$ cat config.mk
export PLATFORM = ihp-sg13g2
export DESIGN_NAME = pipe_stage_skid
export DESIGN_NICKNAME = d
export VERILOG_FILES = /design/src/rtl/pipe_stage_skid.sv
export SDC_FILE = /design/constraint.sdc
export NUM_CORES = 1
export LEC_CHECK = 0
export ABC_AREA = 1
export ABC_CLOCK_PERIOD_IN_PS = 1100
export BUFFER_PORTS_ARGS = -buffer_cell sg13g2_buf_2
export CORE_MARGIN = 22
export CORE_UTILIZATION = 49
export DETAILED_ROUTE_END_ITERATION = 10
export GPL_TIMING_DRIVEN = 0
export PLACE_DENSITY = 0.79
export SETUP_SLACK_MARGIN = 0.2
export SLEW_MARGIN = 10
export SYNTH_ARGS = -nofsm -noshare
export SYNTH_HDL_FRONTEND = slang
export SYNTH_SLANG_ARGS = --single-unit
$ cat constraint.sdc
create_clock -name clk -period 1.1 [get_ports clk]
set_input_delay 0 -clock clk [delete_from_list [all_inputs] [get_ports clk]]
set_output_delay 0 -clock clk [all_outputs]
set_load 0.02 [all_outputs]
$ cat src/rtl/pipe_stage_skid.sv
// Pipeline stage register with valid/ready handshake, two-entry skid buffer, stall and flush.
// Optional performance counters are enabled by defining PIPE_STAGE_PERF_EN.
module pipe_stage_skid #(
  parameter int unsigned      WIDTH     = 64,
  parameter logic [WIDTH-1:0] RESET_VAL = '0,
  parameter int unsigned      CNT_W     = 32
) (
  input  logic             clk,
  input  logic             Reset,
  input  logic [WIDTH-1:0] D,
  input  logic             in_valid,
  output logic             in_ready,
  output logic [WIDTH-1:0] Q,
  output logic             out_valid,
  input  logic             out_ready,
  input  logic             Stall,
  input  logic             Flush,
  output logic [CNT_W-1:0] stall_cycles,
  output logic [CNT_W-1:0] xfer_count
);

  localparam logic [1:0] EMPTY = 2'b00;
  localparam logic [1:0] ONE   = 2'b01;
  localparam logic [1:0] FULL  = 2'b10;

  logic [1:0]       state;
  logic [WIDTH-1:0] main_q;
  logic [WIDTH-1:0] skid_q;
  logic             accept;
  logic             take;

  // in_ready depends only on registered state and Stall, never on out_ready
  always_comb begin
    in_ready  = (state != FULL) && !Stall;
    out_valid = (state != EMPTY) && !Stall;
    accept    = in_valid && in_ready;
    take      = out_valid && out_ready;
  end

  assign Q = main_q;

  always_ff @(posedge clk or negedge Reset) begin
    if (!Reset) begin
      state <= EMPTY;
    end else if (Flush) begin
      state <= EMPTY;
    end else begin
      case (state)
        EMPTY: if (accept) state <= ONE;
        ONE: begin
          if (accept && !take)      state <= FULL;
          else if (!accept && take) state <= EMPTY;
        end
        FULL:    if (take) state <= ONE;
        default: state <= EMPTY;
      endcase
    end
  end

  // Data registers are left untouched by Flush; only validity is dropped
  always_ff @(posedge clk or negedge Reset) begin
    if (!Reset) begin
      main_q <= RESET_VAL;
      skid_q <= RESET_VAL;
    end else if (!Flush) begin
      case (state)
        EMPTY: if (accept) main_q <= D;
        ONE: begin
          if (accept && take) main_q <= D;
          else if (accept)    skid_q <= D;
        end
        FULL:    if (take) main_q <= skid_q;
        default: ;
      endcase
    end
  end

`ifdef PIPE_STAGE_PERF_EN
  logic [CNT_W-1:0] stall_cnt;
  logic [CNT_W-1:0] xfer_cnt;

  always_ff @(posedge clk or negedge Reset) begin
    if (!Reset) begin
      stall_cnt <= '0;
      xfer_cnt  <= '0;
    end else begin
      if ((state != EMPTY) && (Stall || !out_ready) && (stall_cnt != '1))
        stall_cnt <= stall_cnt + CNT_W'(1);
      if (take && (xfer_cnt != '1))
        xfer_cnt <= xfer_cnt + CNT_W'(1);
    end
  end

  assign stall_cycles = stall_cnt;
  assign xfer_count   = xfer_cnt;
`else
  assign stall_cycles = '0;
  assign xfer_count   = '0;
`endif

endmodule

==> impl_metrics.env, run 1 <==
export IMPL_hold_violations=1
export IMPL_cap_violations=0
export IMPL_globalRoutemetal4Util=0.00547
export IMPL_path_cells="inv_2, nor2_2, buf_1, buf_2, buf_8, buf_1, buf_8, buf_8, buf_8, nor2_2, buf_8"
export IMPL_fin_crit_sh=1.31
export IMPL_cts_root_buf="buf_8"
export IMPL_clk_pin_slew_worst_paths_ns=0.03
export IMPL_cts_tree="built"
export IMPL_numClockSinks=130
export IMPL_cts_root_to_sink_buffers=3
export IMPL_cts_hold_repair_buffers=65
export IMPL_grt_antenna_before_repair=0
export IMPL_seq_area_frac_synth=0.518
export IMPL_final_setup_tns_ns=-34.43
export IMPL_synthCells=685
export IMPL_wl_um=32700
export IMPL_final_min_clock_period_ns=1.45
export IMPL_htree_num_levels=5
export IMPL_detail_route_antenna_nets=0
export IMPL_synth_warning_count=1
export IMPL_netlist_top_cell_by_area="dfrbpq_1"
export IMPL_post_synth_cell_area_avg_sq_um=17.9
export IMPL_remaining_drc_errors=0
export IMPL_worst_setup_path_end_kind="primary output"
export IMPL_firstDrtPassIters=4
export IMPL_gpl_final_weighted_congestion=0.606
export IMPL_tapcell_inserted=0
export IMPL_critPathKind="reg -> out"
export IMPL_slew_limit_headroom=0.891
export IMPL_final_report_setup_violation_count=132
export IMPL_synthDominantCellAreaShare=0.518
export IMPL_synth_seq_cells=130
export IMPL_arrival_ns=1.45
export IMPL_num_vias=6103
export IMPL_cts_buffers=49
export IMPL_start_util=0.502
export IMPL_worst_case_hold_slack_ns=-0.101
export IMPL_antenna_diode_count=0
export IMPL_use_metal3=0.154
export IMPL_numPlacedInstances=945
export IMPL_place_port_buffers=135
export IMPL_slew_viol_final=0
export IMPL_holdPathStages=4
export IMPL_die_height_um=202
export IMPL_irDropWorstVdd_mv=35.8
export IMPL_crit_top_cell="buf_8"
export IMPL_syn_area_sq_um=12300
export IMPL_place_ws_ns=-0.997
export IMPL_clkLatencyLatePin_ns=0.38
export IMPL_post_synth_main_area_contributors="dfrbpq_1 (52%), nand2_2 (11%), mux2_1 (9.7%)"
export IMPL_synth_cell_type_count=20
export IMPL_place_detailed_hpwl_um=21500
export IMPL_grt_setup_unrepaired="true"
export IMPL_drt_first_iter_violations=314
export IMPL_worst_endpoint_required_time_ns=1.10
export IMPL_path_depth_of_the_worst_reg2reg_path=12
export IMPL_fp_coreArea_sq_um=24500
export IMPL_grt_overflow=0
export IMPL_fraction_of_layout_instances_using_a_drive_strength_above_1=0.400
export IMPL_gr_util_metal2=0.269
export IMPL_syn2layout_area_growth_pct=60.3
export IMPL_post_route_worst_setup_slack_ns=-0.346
export IMPL_grt_util_all_layers=0.104
export IMPL_die_area_sq_um=40900
export IMPL_first_pass_grt_wire_length_um=47900
export IMPL_viasPerCell=5.40
export IMPL_critical_path_peak_fanout=8
export IMPL_boundaryPins=200
export IMPL_failing_checks="hold timing, fanout limit, setup timing"
export IMPL_maxClockFrequency_ghz=0.692
export IMPL_worst_setup_start_kind="register"
export IMPL_via_count_of_the_first_global_routing_pass=6323
export IMPL_final_cell_count_no_fill=1130
export IMPL_std_cell_rows=41
export IMPL_fin_util=0.804
export IMPL_layout_nets=1199
export IMPL_grt_busiest_layer="Metal2"
export IMPL_drt_wirelength_per_cell_um=28.9
export IMPL_worst_margin_slew_ns=0.274
export IMPL_grt_start_max_net_pins=17
export IMPL_outcome="finished, violations left"
export IMPL_power_density_relative_to_cell_area_nw_per_um2=1230
export IMPL_drv_fanout=1
export IMPL_cp_slowest_stage_delay_ns=0.21
export IMPL_die_x_um=202
export IMPL_timing_critical_path_slowest_stage_cell="dfrbpq_2"
export IMPL_fin_skew_ns=0.0179
export IMPL_p_leak_nw=552
export IMPL_timing_hold_worst_class="in -> reg"
[kinds of logic after synthesis]
group / synth area share
AND/OR/NAND/NOR: 0.212
buffers and inverters: 0.124
flip-flops: 0.518
multiplexers: 0.0975
AO/OA/AOI/OAI: 0.0474
other: 0.000591
[metrics by stage]
step                      power [mW]  area [sq um]
after floorplan                 14.2         13000
after CTS                       23.7         19100
after detailed placement        16.2         14700
final                           24.2         19700
after global placement          15.8         14300
after global routing            25.1         19700
[layout by cell type, fill, tap and decap left out]
master         instances
inv_1                 38
nand3_1               68
inv_2                  2
nor2_2                 4
buf_8                 72
nor2_1                 2
dfrbpq_2               2
tielo                 64
buf_1                133
nand4_1                1
buf_4                  4
mux2_1                66
dfrbpq_1             128
nand2_1               49
buf_16                66
o21ai_1               63
buf_2                148
dlygate4sd3_1         65
a22oi_1                1
nand2_2              152
nor3_2                 2
[report_power, final]
part / switching [mW] / internal [mW]
Combinational: 3.43 / 4.19
Sequential: 0.905 / 9.56
Clock: 1.80 / 4.32
Total: 6.14 / 18.1
[cell usage after synthesis]
| master | n |
|---|---|
| buf_2 | 8 |
| nor3_2 | 1 |
| inv_1 | 36 |
| mux2_1 | 66 |
| nand2_1 | 79 |
| tielo | 1 |
| nand4_1 | 1 |
| buf_4 | 5 |
| nor3_1 | 1 |
| inv_2 | 2 |
| a22oi_1 | 1 |
| nand3_1 | 68 |
| dfrbpq_1 | 130 |
| buf_16 | 6 |
| o21ai_1 | 63 |
| nor2_2 | 3 |
| buf_8 | 15 |
| buf_1 | 74 |
| nor2_1 | 3 |
| nand2_2 | 122 |
[critical path: cells and delay by family, from the launching register on]
kind,cells,cell delay [ns]
buffers and inverters,9,0.71
and+or+nand+nor,2,0.15
DFF,1,0.21
[timing repair]
action	4_1_cts	5_1_grt
resized for setup	152	36
setup buffers	46	22
hold endpoints to repair	129	1
setup endpoints to repair	131	140
pin swaps	20	24
[routing by layer]
layer	part of all wire	vias up	wire, um
Metal5	0.0012	-	39
Metal4	0.032	10	1040
Metal3	0.42	153	13600
Metal2	0.55	2840	18000
Metal1	-	3100	-
[state kept, by name, indices dropped and copies added, names as in the netlist]
register  cells
state         2
Q            64
skid_q       64
[final timing paths]
check / slack, ns / to / startpoint
min in group asynchronous: 0.19 / skid_q[25] / Reset
min: -0.10 / state[0] / Flush
max: -0.35 / in_ready / state[1]
min reg2reg: 0.28 / Q[54] / Q[54]
max in group asynchronous: 0.29 / Q[19] / Reset
max reg2reg: -0.33 / Q[63] / state[1]
[final cells by class]
cell class / count / area [sq um]
clock buffer: 50 / 1510
multi-input combinational: 408 / 4510
sequential: 130 / 6370
timing repair buffer: 330 / 4910
tie: 64 / 464
clock inverter: 2 / 10.9
buffer: 108 / 1700
inverter: 38 / 210
fill: 810 / 4790
(Power assumes the default switching activity.)
==> run 2, diff against run 1 <==
- ABC_CLOCK_PERIOD_IN_PS: 1100 -> 1300
- clock period: 1.1 -> 1.3 ns (I/O delays scaled with it)
==> impl_metrics.env, run 2 (same netlist as run 1, synthesis figures left out) <==
export IMPL_hold_path_startpoint="out_ready"
export IMPL_grt_overflow=0
export IMPL_crit_buf_inv=6
export IMPL_gpl_final_weighted_congestion=0.565
export IMPL_detail_route_antenna_nets=0
export IMPL_r2r_end="Q[22]"
export IMPL_die_height_um=202
export IMPL_worstReg2RegStart="state[1]"
export IMPL_clkLatencyLatePin_ns=0.37
export IMPL_timing_critical_path_slowest_stage_cell="dfrbpq_2"
export IMPL_worst_endpoint_required_time_ns=1.54
export IMPL_critPathKind="reg -> reg"
export IMPL_worst_setup_start_kind="register"
export IMPL_drt_first_iter_violations=362
export IMPL_tapcell_inserted=0
export IMPL_die_x_um=202
export IMPL_layout_common_cells="nand2_2 (149), buf_2 (144), dfrbpq_1 (128), buf_1 (125), buf_8 (72)"
export IMPL_cts_buffers=49
export IMPL_start_util=0.502
export IMPL_clk_pin_slew_worst_paths_ns=0.03
export IMPL_numClockSinks=130
export IMPL_fraction_of_layout_instances_using_a_drive_strength_above_1=0.396
export IMPL_grt_start_max_net_pins=17
export IMPL_cap_violations=0
export IMPL_place_port_buffers=135
export IMPL_std_cell_rows=41
export IMPL_grt_setup_unrepaired="true"
export IMPL_die_area_sq_um=40900
export IMPL_slew_viol_final=0
export IMPL_report_power_total_mw=20.2
export IMPL_holdPathStages=7
export IMPL_drt_wirelength_per_cell_um=29.1
export IMPL_post_route_worst_setup_slack_ns=-0.140
export IMPL_path_cells="inv_4, nor2_2, nor3_2, nand2_2, o21ai_1, buf_1, nand2_2, buf_8, buf_16, buf_1, buf_8, nand2_1, nand2_1"
export IMPL_cts_tree="built"
export IMPL_reg2reg_slack_ns=-0.14
export IMPL_htree_num_levels=5
export IMPL_critical_path_peak_fanout=6
export IMPL_maxClockFrequency_ghz=0.694
export IMPL_cts_root_buf="buf_8"
export IMPL_layout_nets=1186
export IMPL_fill_cells=861
export IMPL_boundaryPins=200
export IMPL_first_pass_grt_wire_length_um=46600
export IMPL_p_leak_nw=557
export IMPL_path_depth_of_the_worst_reg2reg_path=13
export IMPL_fin_skew_ns=0.00655
export IMPL_cp_slowest_stage_delay_ns=0.21
export IMPL_power_density_relative_to_cell_area_nw_per_um2=1040
export IMPL_viasPerCell=5.45
export IMPL_hold_path_end="state[0]"
export IMPL_timing_hold_worst_class="in -> reg"
export IMPL_final_min_clock_period_ns=1.44
export IMPL_grt_util_all_layers=0.101
export IMPL_critPathTopFamily="buffers and inverters"
export IMPL_slew_limit_headroom=0.893
export IMPL_hold_violations=0
export IMPL_worst_margin_slew_ns=0.269
export IMPL_worst_setup_path_end_kind="register"
export IMPL_syn2layout_area_growth_pct=57.9
export IMPL_via_count_of_the_first_global_routing_pass=6397
export IMPL_fin_crit_sh=1.11
export IMPL_num_vias=6090
export IMPL_cts_root_to_sink_buffers=3
export IMPL_place_detailed_hpwl_um=21500
export IMPL_final_common_cell="nand2_2"
export IMPL_arrival_ns=1.68
export IMPL_grt_antenna_before_repair=0
export IMPL_outcome="finished, violations left"
export IMPL_antenna_diode_count=0
export IMPL_place_ws_ns=-0.693
export IMPL_final_report_setup_violation_count=99
export IMPL_wl_um=32500
export IMPL_remaining_drc_errors=0
export IMPL_irDropWorstVdd_mv=11.2
export IMPL_failing_checks="fanout limit, setup timing"
export IMPL_drv_fanout=1
export IMPL_firstDrtPassIters=4
export IMPL_fp_coreArea_sq_um=24500
## run 2: area by class of cell
cell class	count	area, sq um	area share
clock inverters	2	10.9	0.000561
clock buffers	51	1520	0.0783
repair buffers	317	4700	0.242
multi-input cells	408	4490	0.232
tie cells	64	464	0.0239
inverters	38	214	0.0110
plain buffers	108	1620	0.0836
flip-flops and latches	130	6370	0.328
## run 2: how the worst max path moves through the flow
stage              from  endpoint  slack, ns  depth (start not counted)
2_1_floorplan  state[0]      Q[0]       0.22                         10
5_1_grt        state[1]     Q[22]      -0.21                         13
3_3_place_gp      Reset     Q[14]      -0.56                          1
6_report       state[1]     Q[22]      -0.14                         13
4_1_cts        state[1]     Q[29]      -0.04                         13
3_5_place_dp   state[1]     Q[30]      -0.69                         13
## run 2: timing repair
action | 4_1_cts | 5_1_grt
hold buffers | 66 | 0
pin swaps | 9 | 14
setup buffers | 35 | 18
hold endpoints to repair | 130 | 0
cloned | 0 | 0
setup endpoints to repair | 125 | 131
resized for setup | 170 | 39
## run 2: worst min-delay path, cell delays in order
cell and delay, ns:
buf_2 0.06, nand2_2 0.05, nand2_1 0.07, nand2_1 0.06, nand2_2 0.06, nand3_1 0.06
nand2_1 0.07
## run 2: power by group
part	switching [mW]	internal (mW)	total (mW)
Combinational	2.90	3.34	6.24
Clock	1.50	3.66	5.17
Sequential	0.754	8.09	8.84
Total	5.16	15.1	20.2
## run 2: per-stage QoR
stage | utilization | setup TNS, ns | hold WS [ns] | instances | cell area, sq um
2_1_floorplan | - | 0 | 0.0404 | 748 | 12700
3_3_place_gp | 0.571 | -67.87 | 0.190 | 883 | 14000
3_5_place_dp | 0.590 | -35.29 | 0.196 | 946 | 14400
4_1_cts | 0.772 | -1.19 | 0.00698 | 1100 | 18900
5_1_grt | 0.793 | -14.97 | 0.0877 | 1118 | 19400
6_report | 0.793 | -6.77 | 0.101 | 1118 | 19400
## run 2: per-layer routing
metal   vias to the layer above  GRT usage  wire, um
Metal1                     3075          -         -
Metal2                     2845      0.256     17700
Metal3                      170      0.153     13500
Metal4                        0    0.00707      1330
Metal5                        -          0         0
==> run 3, diff against run 2 <==
- ABC_AREA: 1 -> unset
- CORE_UTILIZATION: 49 -> 47
- HOLD_SLACK_MARGIN: unset -> 0.15
- PLACE_DENSITY: 0.79 -> 0.78
==> impl_metrics.env, run 3 <==
export IMPL_syn_area_sq_um=11100
export IMPL_timing_critical_path_slowest_stage_cell="dfrbpq_2"
export IMPL_path_cells="buf_8, nor2b_2, nand3_1, buf_1, buf_1, buf_1, buf_2, buf_1, buf_1, buf_1, buf_1, o21ai_1, nor2b_2"
export IMPL_crit_top_cell="buf_1"
export IMPL_final_common_cell="mux2_1"
export IMPL_clk_pin_slew_worst_paths_ns=0.02
export IMPL_post_synth_cell_area_avg_sq_um=25.8
export IMPL_detail_route_antenna_nets=0
export IMPL_fin_skew_ns=0.00434
export IMPL_r2r_end="state[1]"
export IMPL_remaining_drc_errors=0
export IMPL_worst_setup_start_kind="register"
export IMPL_fp_coreArea_sq_um=23200
export IMPL_final_cell_count_no_fill=820
export IMPL_critPathKind="reg -> reg"
export IMPL_via_count_of_the_first_global_routing_pass=4959
export IMPL_boundaryPins=200
export IMPL_hold_path_startpoint="Flush"
export IMPL_report_power_total_mw=13.6
export IMPL_place_port_buffers=134
export IMPL_wl_um=26000
export IMPL_place_detailed_hpwl_um=18300
export IMPL_numPlacedInstances=672
export IMPL_synthMostInstantiatedCell="mux2_1"
export IMPL_antenna_diode_count=0
export IMPL_die_x_um=198
export IMPL_most_instantiated_flip_flop_cell_in_the_synthesis_netlist="dfrbpq_1"
export IMPL_cts_root_to_sink_buffers=3
export IMPL_std_cell_rows=40
export IMPL_synthDominantCellAreaShare=0.573
export IMPL_first_pass_grt_wire_length_um=38400
export IMPL_clkLatencyLatePin_ns=0.36
export IMPL_power_density_relative_to_cell_area_nw_per_um2=801
export IMPL_wire_length_the_detailed_router_placed_on_metal2_um=15200
export IMPL_numClockSinks=130
export IMPL_final_setup_tns_ns=0
export IMPL_reg2reg_slack_ns=0.001
export IMPL_grt_overflow=0
export IMPL_irDropWorstVdd_mv=13.0
export IMPL_p_leak_nw=601
export IMPL_cts_tree="built"
export IMPL_route_metal4_wl_um=234
export IMPL_grt_antenna_before_repair=0
export IMPL_die_area_sq_um=39100
export IMPL_viasPerCell=5.34
export IMPL_die_height_um=198
export IMPL_grt_start_max_net_pins=17
export IMPL_grt_setup_unrepaired="true"
export IMPL_hold_violations=0
export IMPL_hold_path_end="state[1]"
export IMPL_tapcell_inserted=0
export IMPL_detailroute_wirelength_metal3_um=10600
export IMPL_maxClockFrequency_ghz=0.770
export IMPL_layout_nets=890
export IMPL_cap_violations=0
export IMPL_cts_root_buf="buf_8"
export IMPL_htree_num_levels=5
export IMPL_drt_wirelength_per_cell_um=31.7
export IMPL_drt_first_iter_violations=184
export IMPL_synth_warning_count=1
export IMPL_worst_margin_slew_ns=0.256
export IMPL_holdPathStages=3
export IMPL_arrival_ns=1.54
export IMPL_firstDrtPassIters=4
export IMPL_failing_checks="fanout limit"
export IMPL_fill_cells=843
export IMPL_timing_hold_worst_class="in -> reg"
export IMPL_final_min_clock_period_ns=1.30
export IMPL_seq_area_frac_synth=0.573
export IMPL_synth_cell_type_count=22
export IMPL_path_depth_of_the_worst_reg2reg_path=13
export IMPL_final_report_setup_violation_count=0
export IMPL_post_route_worst_setup_slack_ns=0.00143
export IMPL_gpl_final_weighted_congestion=0.591
export IMPL_layout_common_cells="mux2_1 (192), buf_2 (143), dfrbpq_1 (129), buf_1 (100), dlygate4sd3_1 (70)"
export IMPL_post_synth_main_area_contributors="dfrbpq_1 (57%), mux2_1 (31%), buf_1 (4.2%)"
export IMPL_critical_path_peak_fanout=4
export IMPL_critPathTopFamily="buffers and inverters"
export IMPL_fraction_of_layout_instances_using_a_drive_strength_above_1=0.302
export IMPL_slew_viol_final=0
export IMPL_worst_endpoint_required_time_ns=1.54
export IMPL_cp_slowest_stage_delay_ns=0.18
export IMPL_drv_fanout=1
export IMPL_slew_limit_headroom=0.898
export IMPL_cts_buffers=49
export IMPL_num_vias=4378
export IMPL_fin_crit_sh=0.999
export IMPL_synth_seq_cells=130
export IMPL_grt_util_all_layers=0.0887
export IMPL_syn2layout_area_growth_pct=53.0
export IMPL_synthCells=431
export IMPL_place_ws_ns=-0.701
export IMPL_crit_buf_inv=9
export IMPL_commonest_cells_in_the_synthesized_netlist="mux2_1 (192), dfrbpq_1 (130), buf_1 (65), buf_8 (8), buf_16 (7)"
export IMPL_netlist_top_cell_by_area="dfrbpq_1"
export IMPL_worstReg2RegStart="state[1]"
export IMPL_start_util=0.479
export IMPL_outcome="finished, violations left"
export IMPL_worst_setup_path_end_kind="register"
## run 3: cell types whose count changed after synthesis, sizes merged
cell	before	now
buf	108	87
nand4	1	0
nor3	2	1
nand3	68	2
inv	38	3
xnor2	0	1
a21oi	0	3
nand2	201	1
o21ai	63	2
nor2b	0	3
mux2	66	193
nor2	6	3
## run 3: worst max path at each step
stage | from | end | slack (ns) | cells after the start
2_1_floorplan | state[1] | Q[0] | 0.24 | 7
3_3_place_gp | Reset | skid_q[38] | -0.49 | 1
3_5_place_dp | state[1] | Q[62] | -0.70 | 9
4_1_cts | state[1] | Q[46] | 0.02 | 9
5_1_grt | state[1] | state[1] | -0.03 | 13
6_report | state[1] | state[1] | 0.001 | 13
## run 3: cells by family after synthesis
family,count (synthesis),synth area share
muxes,193,0.315
DFF,130,0.573
buffers and inverters,90,0.0966
and+or+nand+nor,10,0.00881
AOI/OAI and AO/OA,6,0.00505
xor gates and xnor gates,1,0.00131
other,1,0.000653
## run 3: metal layers
metal,part of all wire,GRT usage,vias to the layer above
Metal5,0,0,-
Metal4,0.0090,0,0
Metal3,0.41,0.132,47
Metal2,0.58,0.235,2045
Metal1,-,-,2286
## run 3: worst min-delay path, delay by kind of cell
family                 cells  cell delay, ns
buffers and inverters      2            0.46
AND/OR/NAND/NOR            1            0.04
## run 3: cell type report
cell class                      instances  area [sq um]  area share
Inverter                                3          21.8     0.00128
Clock inverter                          2          10.9    0.000640
Clock buffer                           49          1500      0.0884
Tie cell                               64           464      0.0273
Sequential cell                       130          6370       0.374
Multi-Input combinational cell        210          3680       0.216
Timing Repair Buffer                  275          3780       0.222
Buffer                                 87          1190      0.0698
## run 3: through the flow
stage	hold slack (ns)	cell area (sq um)	util
2_1_floorplan	0.0527	11600	-
3_3_place_gp	0.153	12800	0.551
3_5_place_dp	0.154	13100	0.565
4_1_cts	0.168	16600	0.715
5_1_grt	0.170	17000	0.733
6_report	0.170	17000	0.733
## run 3: where the power goes
part,internal (mW),switching [mW]
sequential,6.43,0.267
combinational,1.01,0.820
clock,3.64,1.46
## run 3: what timing repair did
item,in CTS,in global routing
hold buffers,70,1
pin swaps,4,1
setup endpoints to repair,124,149
setup buffers,19,8
resized for setup,75,34
endpoints found under the hold margin,136,1
